### config.mk
export PLATFORM = asap7
export DESIGN_NAME = multicycle_control_fsm
export DESIGN_NICKNAME = d
export VERILOG_FILES = /design/src/rtl/multicycle_control_fsm.sv
export SDC_FILE = /design/constraint.sdc
export NUM_CORES = 1
export LEC_CHECK = 0
export BUFFER_PORTS_ARGS = -buffer_cell BUFx2_ASAP7_75t_R
export CAP_MARGIN = 20
export CELL_PAD_IN_SITES_DETAIL_PLACEMENT = 1
export CELL_PAD_IN_SITES_GLOBAL_PLACEMENT = 2
export CORE_ASPECT_RATIO = 0.75
export CORE_MARGIN = 1
export CORE_UTILIZATION = 28
export CORNER = BC
export CTS_CLUSTER_DIAMETER = 10
export DETAILED_ROUTE_END_ITERATION = 10
export GPL_TIMING_DRIVEN = 0
export PLACE_DENSITY = 0.93
export RECOVER_POWER = 25
export SLEW_MARGIN = 20
export SYNTH_ARGS = -nofsm -noshare
export SYNTH_HDL_FRONTEND = slang
export SYNTH_SLANG_ARGS = --single-unit
### constraint.sdc
# times in ps, capacitances in fF
create_clock -name clk -period 398 [get_ports clk]
set_input_delay 39.8 -clock clk [delete_from_list [all_inputs] [get_ports clk]]
set_output_delay 39.8 -clock clk [all_outputs]
set_load 3 [all_outputs]
### src/rtl/multicycle_control_fsm.sv
// Multicycle RV32I-subset controller: sequences the shared memory/ALU datapath
// through fetch, decode, execute, memory and writeback with Moore outputs.
module multicycle_control_fsm (
    input  logic       clk,
    input  logic       reset,
    input  logic [6:0] op,
    input  logic [2:0] funct3,
    input  logic       funct7,
    input  logic       zero,
    output logic       pcWrite,
    output logic       adrSrc,
    output logic       memWrite,
    output logic       irWrite,
    output logic [1:0] resSrc,
    output logic [1:0] aluSrcA,
    output logic [1:0] aluSrcB,
    output logic       regWrite,
    output logic [1:0] inmSrc,
    output logic [2:0] ALUcontrol,
    output logic [3:0] state,
    output logic       instrDone,
    output logic       illegal
);

    localparam logic [6:0] OP_LW  = 7'b0000011;
    localparam logic [6:0] OP_SW  = 7'b0100011;
    localparam logic [6:0] OP_R   = 7'b0110011;
    localparam logic [6:0] OP_I   = 7'b0010011;
    localparam logic [6:0] OP_JAL = 7'b1101111;
    localparam logic [6:0] OP_BEQ = 7'b1100011;

    typedef enum logic [3:0] {
        S_FETCH    = 4'd0,
        S_DECODE   = 4'd1,
        S_MEMADR   = 4'd2,
        S_MEMREAD  = 4'd3,
        S_MEMWB    = 4'd4,
        S_MEMWRITE = 4'd5,
        S_EXECUTER = 4'd6,
        S_ALUWB    = 4'd7,
        S_EXECUTEI = 4'd8,
        S_JAL      = 4'd9,
        S_BEQ      = 4'd10
    } state_t;

    state_t     r_state;
    state_t     w_next;

    logic       w_pc_update;
    logic       w_branch;
    logic       w_adr_src;
    logic       w_mem_write;
    logic       w_ir_write;
    logic [1:0] w_res_src;
    logic [1:0] w_src_a;
    logic [1:0] w_src_b;
    logic       w_reg_write;
    logic [1:0] w_alu_op;
    logic       w_end_state;
    logic       w_known_op;
    logic       w_illegal;
    logic       w_sub;
    logic [2:0] w_alu_ctrl;
    logic [1:0] w_imm_src;

    assign w_known_op = (op == OP_LW) || (op == OP_SW) || (op == OP_R) ||
                        (op == OP_I)  || (op == OP_JAL) || (op == OP_BEQ);

    assign w_illegal = (r_state == S_DECODE) && !w_known_op;

    always_ff @(posedge clk or posedge reset) begin
        if (reset) begin
            r_state <= S_FETCH;
        end else begin
            r_state <= w_next;
        end
    end

    always_comb begin
        w_next      = S_FETCH;
        w_pc_update = 1'b0;
        w_branch    = 1'b0;
        w_adr_src   = 1'b0;
        w_mem_write = 1'b0;
        w_ir_write  = 1'b0;
        w_res_src   = 2'b00;
        w_src_a     = 2'b00;
        w_src_b     = 2'b00;
        w_reg_write = 1'b0;
        w_alu_op    = 2'b00;
        w_end_state = 1'b0;
        case (r_state)
            S_FETCH: begin
                w_next      = S_DECODE;
                w_ir_write  = 1'b1;
                w_src_b     = 2'b10;
                w_res_src   = 2'b10;
                w_pc_update = 1'b1;
            end
            S_DECODE: begin
                // ALU precomputes oldPC + imm so BEQ/JAL find their target in ALUOut
                w_src_a = 2'b01;
                w_src_b = 2'b01;
                case (op)
                    OP_LW, OP_SW: w_next = S_MEMADR;
                    OP_R:         w_next = S_EXECUTER;
                    OP_I:         w_next = S_EXECUTEI;
                    OP_JAL:       w_next = S_JAL;
                    OP_BEQ:       w_next = S_BEQ;
                    default:      w_next = S_FETCH;
                endcase
            end
            S_MEMADR: begin
                w_src_a = 2'b10;
                w_src_b = 2'b01;
                if (op == OP_LW) begin
                    w_next = S_MEMREAD;
                end else if (op == OP_SW) begin
                    w_next = S_MEMWRITE;
                end else begin
                    w_next = S_FETCH;
                end
            end
            S_MEMREAD: begin
                w_next    = S_MEMWB;
                w_adr_src = 1'b1;
            end
            S_MEMWB: begin
                w_res_src   = 2'b01;
                w_reg_write = 1'b1;
                w_end_state = 1'b1;
            end
            S_MEMWRITE: begin
                w_adr_src   = 1'b1;
                w_mem_write = 1'b1;
                w_end_state = 1'b1;
            end
            S_EXECUTER: begin
                w_next   = S_ALUWB;
                w_src_a  = 2'b10;
                w_alu_op = 2'b10;
            end
            S_ALUWB: begin
                w_reg_write = 1'b1;
                w_end_state = 1'b1;
            end
            S_EXECUTEI: begin
                w_next   = S_ALUWB;
                w_src_a  = 2'b10;
                w_src_b  = 2'b01;
                w_alu_op = 2'b10;
            end
            S_JAL: begin
                w_next      = S_ALUWB;
                w_src_a     = 2'b01;
                w_src_b     = 2'b10;
                w_pc_update = 1'b1;
            end
            S_BEQ: begin
                w_src_a     = 2'b10;
                w_alu_op    = 2'b01;
                w_branch    = 1'b1;
                w_end_state = 1'b1;
            end
            default: begin
                w_next = S_FETCH;
            end
        endcase
    end

    // Subtraction only for R-type (op[5]=1); addi with bit 30 set stays an add
    assign w_sub = op[5] & funct7;

    always_comb begin
        w_alu_ctrl = 3'b000;
        case (w_alu_op)
            2'b00: w_alu_ctrl = 3'b000;
            2'b01: w_alu_ctrl = 3'b001;
            2'b10: begin
                case (funct3)
                    3'b000:  w_alu_ctrl = w_sub ? 3'b001 : 3'b000;
                    3'b010:  w_alu_ctrl = 3'b101;
                    3'b110:  w_alu_ctrl = 3'b011;
                    3'b111:  w_alu_ctrl = 3'b010;
                    default: w_alu_ctrl = 3'b000;
                endcase
            end
            default: w_alu_ctrl = 3'b000;
        endcase
    end

    always_comb begin
        w_imm_src = 2'b00;
        case (op)
            OP_LW, OP_I: w_imm_src = 2'b00;
            OP_SW:       w_imm_src = 2'b01;
            OP_BEQ:      w_imm_src = 2'b10;
            OP_JAL:      w_imm_src = 2'b11;
            default:     w_imm_src = 2'b00;
        endcase
    end

    // Enables are masked by reset so nothing is written while it is held high
    assign pcWrite    = ~reset & (w_pc_update | (w_branch & zero));
    assign irWrite    = ~reset & w_ir_write;
    assign regWrite   = ~reset & w_reg_write;
    assign memWrite   = ~reset & w_mem_write;
    assign instrDone  = ~reset & (w_end_state | w_illegal);
    assign illegal    = ~reset & w_illegal;
    assign adrSrc     = w_adr_src;
    assign resSrc     = w_res_src;
    assign aluSrcA    = w_src_a;
    assign aluSrcB    = w_src_b;
    assign inmSrc     = w_imm_src;
    assign ALUcontrol = w_alu_ctrl;
    assign state      = r_state;

endmodule

==> run metrics, run 1 <==
clock network fraction of total power 0.117; Final Non-Filler Cells roughly 170; placed cells 164; CTS Buf Count 3; share of cells above drive strength 1 0.580; Distinct cells, synth 24; power per cell area 10,400 mW/mm^2; WP data arrival about 210 ps; CP Capture Type output pin; DRC errors left 0; IO Count 36; final hold viol count 0; main flop type after synthesis DFFASRHQNx1; clock sinks 4; die area 61.2 sq um; Initial Util 0.293; final slew viol count 0; vias in the first global route roughly 1,000; Slew @ Worst Pin 52.9 ps; Clock Latency Late Sink 25 ps; RSZ-0062 raised after global routing false; endpoints failing setup 0; post-synth top area share 0.160; Die Ht 7.03 um; H-tree levels 1; Sw Ratio 0.458; CTS root buf BUFx2; row cnt 18; CTS Hold Buffers Added 0; most common cell in the netlist AND3x1; synthesis-to-layout area growth 40.0%; FMAX 3960 MHz; critical path launch point type flop; Int Power between 70 and 80 uW; DRT Pass-1 Iters 2; status finished, final reports clean; Worst R2R Setup Slack between 200 and 250 ps; sequential fraction of the synthesis area 0.160; routed length per instance 1.60 um; CP required 358 ps; vias per cell ~5.9; Post-CTS Setup Inserts 0; setup TNS 0 ps; Final ANT Viol Nets 0; Iteration-0 DRC Markers 16; first-pass GRT wire length ~460 um; flops & latches, synth 4; CTS tree built; fillers 252; Tmin final 253 ps; CTS max path bufs 2; Worst Skew 1.24 ps; GRT Residual Overflow 0; maximum VDD drop 1.44 mV; Syn Area/Cell 0.105 sq um; post-synth top area cell DFFASRHQNx1; Clock transition at path regs between 7 and 8 ps; final period utilization 0.634; P_sw between 60 and 70 uW; Final nets around 150; Max Cap Viol 0; worst min path class primary input to asynchronous set/reset pin; Crit Path Class flop to output pin; post-CTS sizing 0; placer congestion estimate 0.474; P_leak 8.66 nW; largest net degree at the start of global routing 11; Reg2Reg Capture Point state[0]; Total GRT Usage 0.0575; worst-case reg-to-reg path depth 5; asr flop ratio synth 1.00; synth warn 1; sequential share of power 0.111; Final HPWL DP 224 um; chip width 8.71 um; Synth Cell Area 9.45 sq um; Area contributors post-synth DFFASRHQNx1, AND3x1, AND2x2; antenna cells 0; WL final 268 um; Critical R2R Launch state[0]; vias 986; max reg flops 4; Core Box Area ~32 sq um; crit-path max FO 10; Logic pwr share 0.772; slew margin rel. 0.835; Synth top cells by count AND3x1, AND2x2, OA21x2; cells after synthesis 90; port buffer count 35
==> critical path: stages, from the launching register on <==
cell and delay [ps]:
DFFASRHQNx1 37, BUFx2 21, INVx1 28, AND4x2 37
OA211x2 22, BUFx6f 12, AO21x2 10, BUFx2 16
==> metal layers <==
metal | routed length, um | vias up | GRT usage | part of all wire
M6 | 0 | 0 | 0 | 0
M3 | 115 | 64 | 0.109 | 0.43
M5 | 12 | 0 | 0.0208 | 0.045
M4 | 27 | 14 | 0.0254 | 0.10
M2 | 112 | 508 | 0.126 | 0.42
M7 | 0 | - | 0 | 0
M1 | - | 400 | - | -
==> placed cells by master, fill, tap and decap left out, drive strengths merged <==
| cell type | count |
|---|---|
| OR4 | 2 |
| AND4 | 8 |
| AO32 | 1 |
| AND2 | 10 |
| XOR2 | 2 |
| OA211 | 5 |
| AND3 | 16 |
| AND5 | 1 |
| DFFASRHQN | 4 |
| TIEHI | 4 |
| AOI21 | 1 |
| NAND2 | 3 |
| AO21 | 8 |
| OR2 | 1 |
| OA21 | 8 |
| MAJ | 1 |
| INV | 10 |
| BUF | 45 |
| NOR2 | 1 |
==> through the flow <==
stage | setup slack [ps] | utilization | instance area, sq um | hold WS (ps) | total power, mW
final | 145 | 0.410 | 13.2 | 24.1 | 0.137
after floorplan | 214 | - | 9.58 | 37.1 | 0.102
after global routing | 138 | 0.410 | 13.2 | 24.8 | 0.144
after detailed placement | 192 | 0.408 | 13.2 | 51.2 | 0.131
after CTS | 170 | 0.415 | 13.4 | 24.8 | 0.147
after global placement | 192 | 0.408 | 13.2 | 51.0 | 0.130
==> cell type report <==
type	instances	area (sq um)	share of cell area
Buffer	7	0.583	0.0441
Tap cell	36	1.05	0.0794
Tie cell	4	0.175	0.0132
Sequential cell	4	1.52	0.115
Clock buffer	3	0.219	0.0165
Multi-Input combinational cell	68	6.66	0.504
Timing Repair Buffer	35	2.55	0.193
Inverter	10	0.467	0.0353
==> worst max-delay path by stage <==
stage / from / slack [ps] / depth (start not counted) / endpoint
2_1_floorplan: state[1] / 214 / 4 / ALUcontrol[2]
6_report: state[0] / 145 / 7 / instrDone
5_1_grt: state[0] / 138 / 7 / instrDone
4_1_cts: state[1] / 170 / 5 / ALUcontrol[2]
3_3_place_gp: op[3] / 192 / 7 / instrDone
3_5_place_dp: op[3] / 192 / 7 / instrDone
==> cells by family (layout without fill, tap and decap cells) <==
family / after synthesis / after routing / synth area share
and+or+nand+nor: 42 / 42 / 0.409
other: 1 / 4 / 0.00463
DFF: 4 / 4 / 0.160
buffers and inverters: 17 / 55 / 0.130
adders and majority gates: 1 / 1 / 0.0139
xor gates and xnor gates: 2 / 2 / 0.0340
AOI/OAI and AO/OA: 23 / 23 / 0.248
==> power groups by stage <==
stage	logic (mW)	registers, mW	clock network [mW]
final	0.106	0.0153	0.0160
after global routing	0.111	0.0154	0.0174
after CTS	0.115	0.0159	0.0164
after detailed placement	0.115	0.0161	0
after global placement	0.114	0.0160	0
after floorplan	0.0857	0.0159	0
(Power assumes the default switching activity.)
==> run 2, diff against run 1 <==
--- a/config.mk
+++ b/config.mk
@@ -11,12 +11,12 @@
 export CELL_PAD_IN_SITES_GLOBAL_PLACEMENT = 2
 export CORE_ASPECT_RATIO = 0.75
 export CORE_MARGIN = 1
-export CORE_UTILIZATION = 28
+export CORE_UTILIZATION = 23
 export CORNER = BC
 export CTS_CLUSTER_DIAMETER = 10
 export DETAILED_ROUTE_END_ITERATION = 10
 export GPL_TIMING_DRIVEN = 0
-export PLACE_DENSITY = 0.93
+export PLACE_DENSITY = 0.83
 export RECOVER_POWER = 25
 export SLEW_MARGIN = 20
 export SYNTH_ARGS = -nofsm -noshare
==> constraint.sdc (replaced) <==
# times in ps, capacitances in fF
create_clock -name clk -period 220 [get_ports clk]
set_input_delay 22 -clock clk [delete_from_list [all_inputs] [get_ports clk]]
set_output_delay 22 -clock clk [all_outputs]
set_load 3 [all_outputs]
==> run metrics, run 2 (synthesis gave the netlist of run 1 again) <==
Max Cap Viol 0 (unchanged); IO Count 36 (unchanged); DRC errors left 0 (unchanged); CP Capture Type output pin; delay-heaviest family, CP flip-flops; Core Box Area 39.7 sq um (+23%); Total GRT Usage 0.0482 (-0.00931); WP data arrival 191 ps (-22 ps); Most common cell on crit path BUFx2; Worst Skew 0.684 ps (-0.554 ps); post-CTS sizing 0 (unchanged); crit-path max FO 10 (unchanged); first-pass GRT wire length 433 um (-5.5%); antenna cells 0 (unchanged); Crit Path Class flop to output pin; max reg flops 4 (unchanged); most frequent cells in the layout BUFx2, AND3x1, AND2x2; endpoints failing setup 0 (unchanged); RSZ-0062 raised after global routing false; final setup margin 7.34 ps (-138 ps); vias in the first global route 1,009 (-2.7%); H-tree levels 1 (unchanged); power per cell area 19,600 mW/mm^2 (+88%); Final ANT Viol Nets 0 (unchanged); Iteration-0 DRC Markers 11 (-5); Clock Latency Late Sink 25 ps (about the same); chip width 9.40 um (+8.0%); M2 WL 104 um (-7.1%); DRT Pass-1 Iters 3 (+1); status finished, final reports clean; GRT Residual Overflow 0 (unchanged); Slew @ Worst Pin 50.5 ps (-2.41 ps); worst min path class primary input to asynchronous set/reset pin; Final HPWL DP 228 um (+1.7%); CTS root buf BUFx2; clock sinks 4 (unchanged); setup TNS 0 ps (unchanged); CP cell instances BUFx2, AND3x1, OA21x2, AND4x1, BUFx2; CP required 198 ps (-160 ps); Setup WS pre-CTS 36.9 ps (-155 ps); routed length per instance 1.59 um (-0.88%); M3 WL post-DR 128 um (+11%); Clock transition at path regs 7 ps (about the same); crit path max-delay cell type DFFASRHQNx1; row cnt 20 (+2); vias per cell 5.75 (-2.6%); final slew viol count 0 (unchanged); Post-CTS Setup Inserts 0 (unchanged); routed length on M4 12 um (-56%); Top Layer Used M5; critical path launch point type flop; WL final 272 um (+1.5%); P_leak 8.86 nW (+2.3%); Core Util, Final 0.341 (-0.0689); synthesis-to-layout area growth 43.1%; vias 983 (-0.30%); Final nets 147 (unchanged); CTS tree built; port buffer count 35 (unchanged); Initial Util 0.238 (-0.0545); Tmin final around 210 ps; CTS max path bufs 2 (unchanged); final period utilization 0.967; final hold viol count 0 (unchanged); CTS Hold Buffers Added 0 (unchanged); die area 71.0 sq um (+16%); worst path bufs/invs 2 (-2); Die Ht 7.55 um (+7.4%); leading cell type in the layout, fill and taps excluded BUFx2; Max stage delay on crit path 49 ps (+11 ps); FMAX 4700 MHz; placer congestion estimate 0.489 (+3.1%); largest net degree at the start of global routing 11 (unchanged); share of cells above drive strength 1 0.588 (+0.00763); CTS Buf Count 3 (unchanged); fillers 278 (+10%); Final Power 265 uW (+93%); slew margin rel. 0.842 (+0.00753); maximum VDD drop 3.04 mV (+110%)
run 2: cell count changes in the layout (fill, tap and decap cells not counted):
cell	previous run	this run
BUFx6f	1	2
INVx8	0	1
BUFx2	44	43
INVx1	8	7
run 2: area by class of cell:
type	count	area (sq um)	area share
Clock buffer	3	0.219	0.0162
Inverter	10	0.569	0.0421
Buffer	7	0.656	0.0485
Multi-Input combinational cell	68	6.66	0.493
Tie cell	4	0.175	0.0129
Tap cell	40	1.17	0.0863
Timing Repair Buffer	35	2.55	0.189
Sequential cell	4	1.52	0.112
run 2: worst register-to-register path, delay by kind of cell (launching register included):
| kind | cells | stage delay, ps |
|---|---|---|
| buf+inv | 1 | 30 |
| flops | 1 | 49 |
| compound gates | 1 | 21 |
| simple gates | 2 | 39 |
run 2: routing by layer:
metal	GRT usage	up-vias
M2	0.0957	506
M6	0	0
M1	-	400
M3	0.0934	47
M4	0.00871	30
M7	0	-
M5	0.0400	0
run 2: report_power, final:
part / total, mW / internal (mW) / switching (mW)
sequential: 0.0287 / 0.0257 / 0.00302
combinational: 0.208 / 0.0986 / 0.109
clock: 0.0283 / 0.0179 / 0.0104
run 2: through the flow:
stage | cell area [sq um] | instances | hold slack [ps]
2_1_floorplan | 9.58 | 93 | 19.3
3_3_place_gp | 13.3 | 168 | 31.9
3_5_place_dp | 13.3 | 168 | 31.7
4_1_cts | 13.5 | 171 | 6.30
5_1_grt | 13.5 | 171 | 6.88
6_report | 13.5 | 171 | 6.44
run 2: final timing paths:
| check | from | end | slack, ps | cells after the start |
|---|---|---|---|---|
| min in group clk | op[4] | state[3] | 26 | 3 |
| hold reg to reg | state[3] | state[3] | 65 | 2 |
| setup reg to reg | state[1] | state[0] | 67 | 4 |
| max in group asynchronous | reset | state[2] | 203 | 2 |
| setup / recovery | state[1] | ALUcontrol[2] | 7 | 5 |
| hold / removal | reset | state[0] | 6 | 2 |
==> run 3, diff against run 2 <==
--- a/config.mk
+++ b/config.mk
@@ -6,7 +6,6 @@
 export NUM_CORES = 1
 export LEC_CHECK = 0
 export BUFFER_PORTS_ARGS = -buffer_cell BUFx2_ASAP7_75t_R
-export CAP_MARGIN = 20
 export CELL_PAD_IN_SITES_DETAIL_PLACEMENT = 1
 export CELL_PAD_IN_SITES_GLOBAL_PLACEMENT = 2
 export CORE_ASPECT_RATIO = 0.75
==> constraint.sdc (replaced) <==
# times in ps, capacitances in fF
create_clock -name clk -period 220 [get_ports clk]
set_input_delay 44 -clock clk [delete_from_list [all_inputs] [get_ports clk]]
set_output_delay 44 -clock clk [all_outputs]
set_load 3 [all_outputs]
==> run metrics, run 3 (synthesis gave the netlist of run 1 again) <==
status finished, final reports clean; endpoints failing setup 0 (unchanged); Die Ht 7.55 um (unchanged); worst hold slack 28.8 ps (+22.3 ps); chip width 9.40 um (unchanged); Final ANT Viol Nets 0 (unchanged); FMAX 4560 MHz (-3.0%); CP required 176 ps (-22 ps); Worst Skew 0.819 ps (+0.134 ps); row cnt 20 (unchanged); largest net degree at the start of global routing 11 (unchanged); Core Box Area 39.7 sq um (unchanged); die area 71.0 sq um (unchanged); maximum VDD drop 3.09 mV (+1.5%); placer congestion estimate 0.489 (unchanged); M3 WL post-DR 147 um (+15%); Max Cap Viol 0 (unchanged); CTS root buf BUFx2; synthesis-to-layout area growth 60.0%; routed length per instance 1.64 um (+3.1%); CTS Buf Count 3 (unchanged); H-tree levels 1 (unchanged); RSZ-0062 raised after global routing true; share of cells above drive strength 1 0.629 (+0.0416); Final HPWL DP 228 um (unchanged); Max stage delay on crit path 53 ps (+4 ps); CTS max path bufs 2 (unchanged); Final Non-Filler Cells 183 (+7.0%); CTS Hold Buffers Added 0 (unchanged); M2 WL 111 um (+6.7%); GRT Residual Overflow 0 (unchanged); antenna cells 0 (unchanged); Core Util, Final 0.381 (+0.0404); first-pass GRT wire length 456 um (+5.3%); slew margin rel. 0.834 (-0.00849); critical path launch point type flop; Final Cell Area 15.1 sq um (+12%); CTS tree built; crit path max-delay cell type DFFASRHQNx1; max reg flops 4 (unchanged); IO Count 36 (unchanged); most frequent cells in the layout BUFx2, AND3x1, BUFx3; power per cell area 19,400 mW/mm^2 (-0.88%); Final nets 159 (+8.2%); worst min path class primary input to asynchronous set/reset pin; WP data arrival 175 ps (-15 ps); Post-Place Cell Area 13.3 sq um (unchanged); routed length on M4 14 um (+17%); Initial Util 0.238 (unchanged); DRT Pass-1 Iters 2 (-1); setup TNS 0 ps (unchanged); leading cell type in the layout, fill and taps excluded BUFx2; Clock Latency Late Sink 25 ps (about the same); Slew @ Worst Pin 53.2 ps (+2.72 ps); DRC errors left 0 (unchanged); Crit Path Class flop to output pin; port buffer count 35 (unchanged); crit-path max FO 5 (-5); CP cell instances INVx1, AND3x1, OA21x2, AND4x1, BUFx3; vias per cell 5.75 (about the same); WL final 300 um (+10%); P_leak 11.3 nW (+27%); vias 1,053 (+7.1%); placed cells 168 (unchanged); final slew viol count 0 (unchanged); Clock transition at path regs 7 ps (about the same); vias in the first global route 1,063 (+5.4%); final hold viol count 0 (unchanged); CP Capture Type output pin; Total GRT Usage 0.0512 (+0.00304); Iteration-0 DRC Markers 13 (+2); final period utilization 0.997 (+0.0304); clock sinks 4 (unchanged); Tmin final 219 ps (+6.69 ps)
==> run 3: worst max-delay path: cells and delay by family, from the launching register on <==
kind,cells,cell delay (ps)
DFF,1,53
buffers and inverters,2,32
and+or+nand+nor,2,44
AOI/OAI and AO/OA,1,20
==> run 3: worst paths after layout <==
path,start,end,slack [ps],cells past startpoint
worst max-delay path,state[2],ALUcontrol[2],0.6,5
worst min-delay path,reset,state[0],29,2
worst max register to register,state[1],state[1],61,5
worst min register to register,state[2],state[2],78,2
max in group asynchronous,reset,state[1],180,2
min in group clk,op[4],state[3],48,3
==> run 3: through the flow <==
step                power (mW)  setup slack (ps)
floorplan                0.184              31.6
global placement         0.236              6.02
detailed placement       0.238              5.58
CTS                      0.291             0.440
global route             0.304             -3.40
finish                   0.293             0.647
==> run 3: final cells by class <==
class	count	area, sq um
clock buffer	3	0.219
inverter	10	0.569
fill	282	24.5
buffer	7	0.875
timing repair buffer	47	3.82
sequential	4	1.52
multi-input combinational	68	6.78
tap	40	1.17
tie	4	0.175
==> run 3: what timing repair did <==
| action | CTS | global route |
|---|---|---|
| pin swaps | 2 | 3 |
| setup endpoints to repair | 4 | 5 |
| setup buffers | 10 | 2 |
| resized for setup | 9 | 5 |
| cloned | 0 | 0 |
==> run 3: report_power, final <==
group	total [mW]	switching, mW	internal, mW
registers	0.0291	0.00334	0.0257
clock network	0.0287	0.0108	0.0179
logic	0.236	0.115	0.120
==> run 3: metal layers <==
metal / part of all wire / GRT usage / vias up
M1: - / - / 424
M2: 0.37 / 0.0977 / 546
M3: 0.49 / 0.104 / 53
M4: 0.047 / 0.00871 / 30
M5: 0.087 / 0.0418 / 0
M6: 0 / 0 / 0
M7: 0 / 0 / -
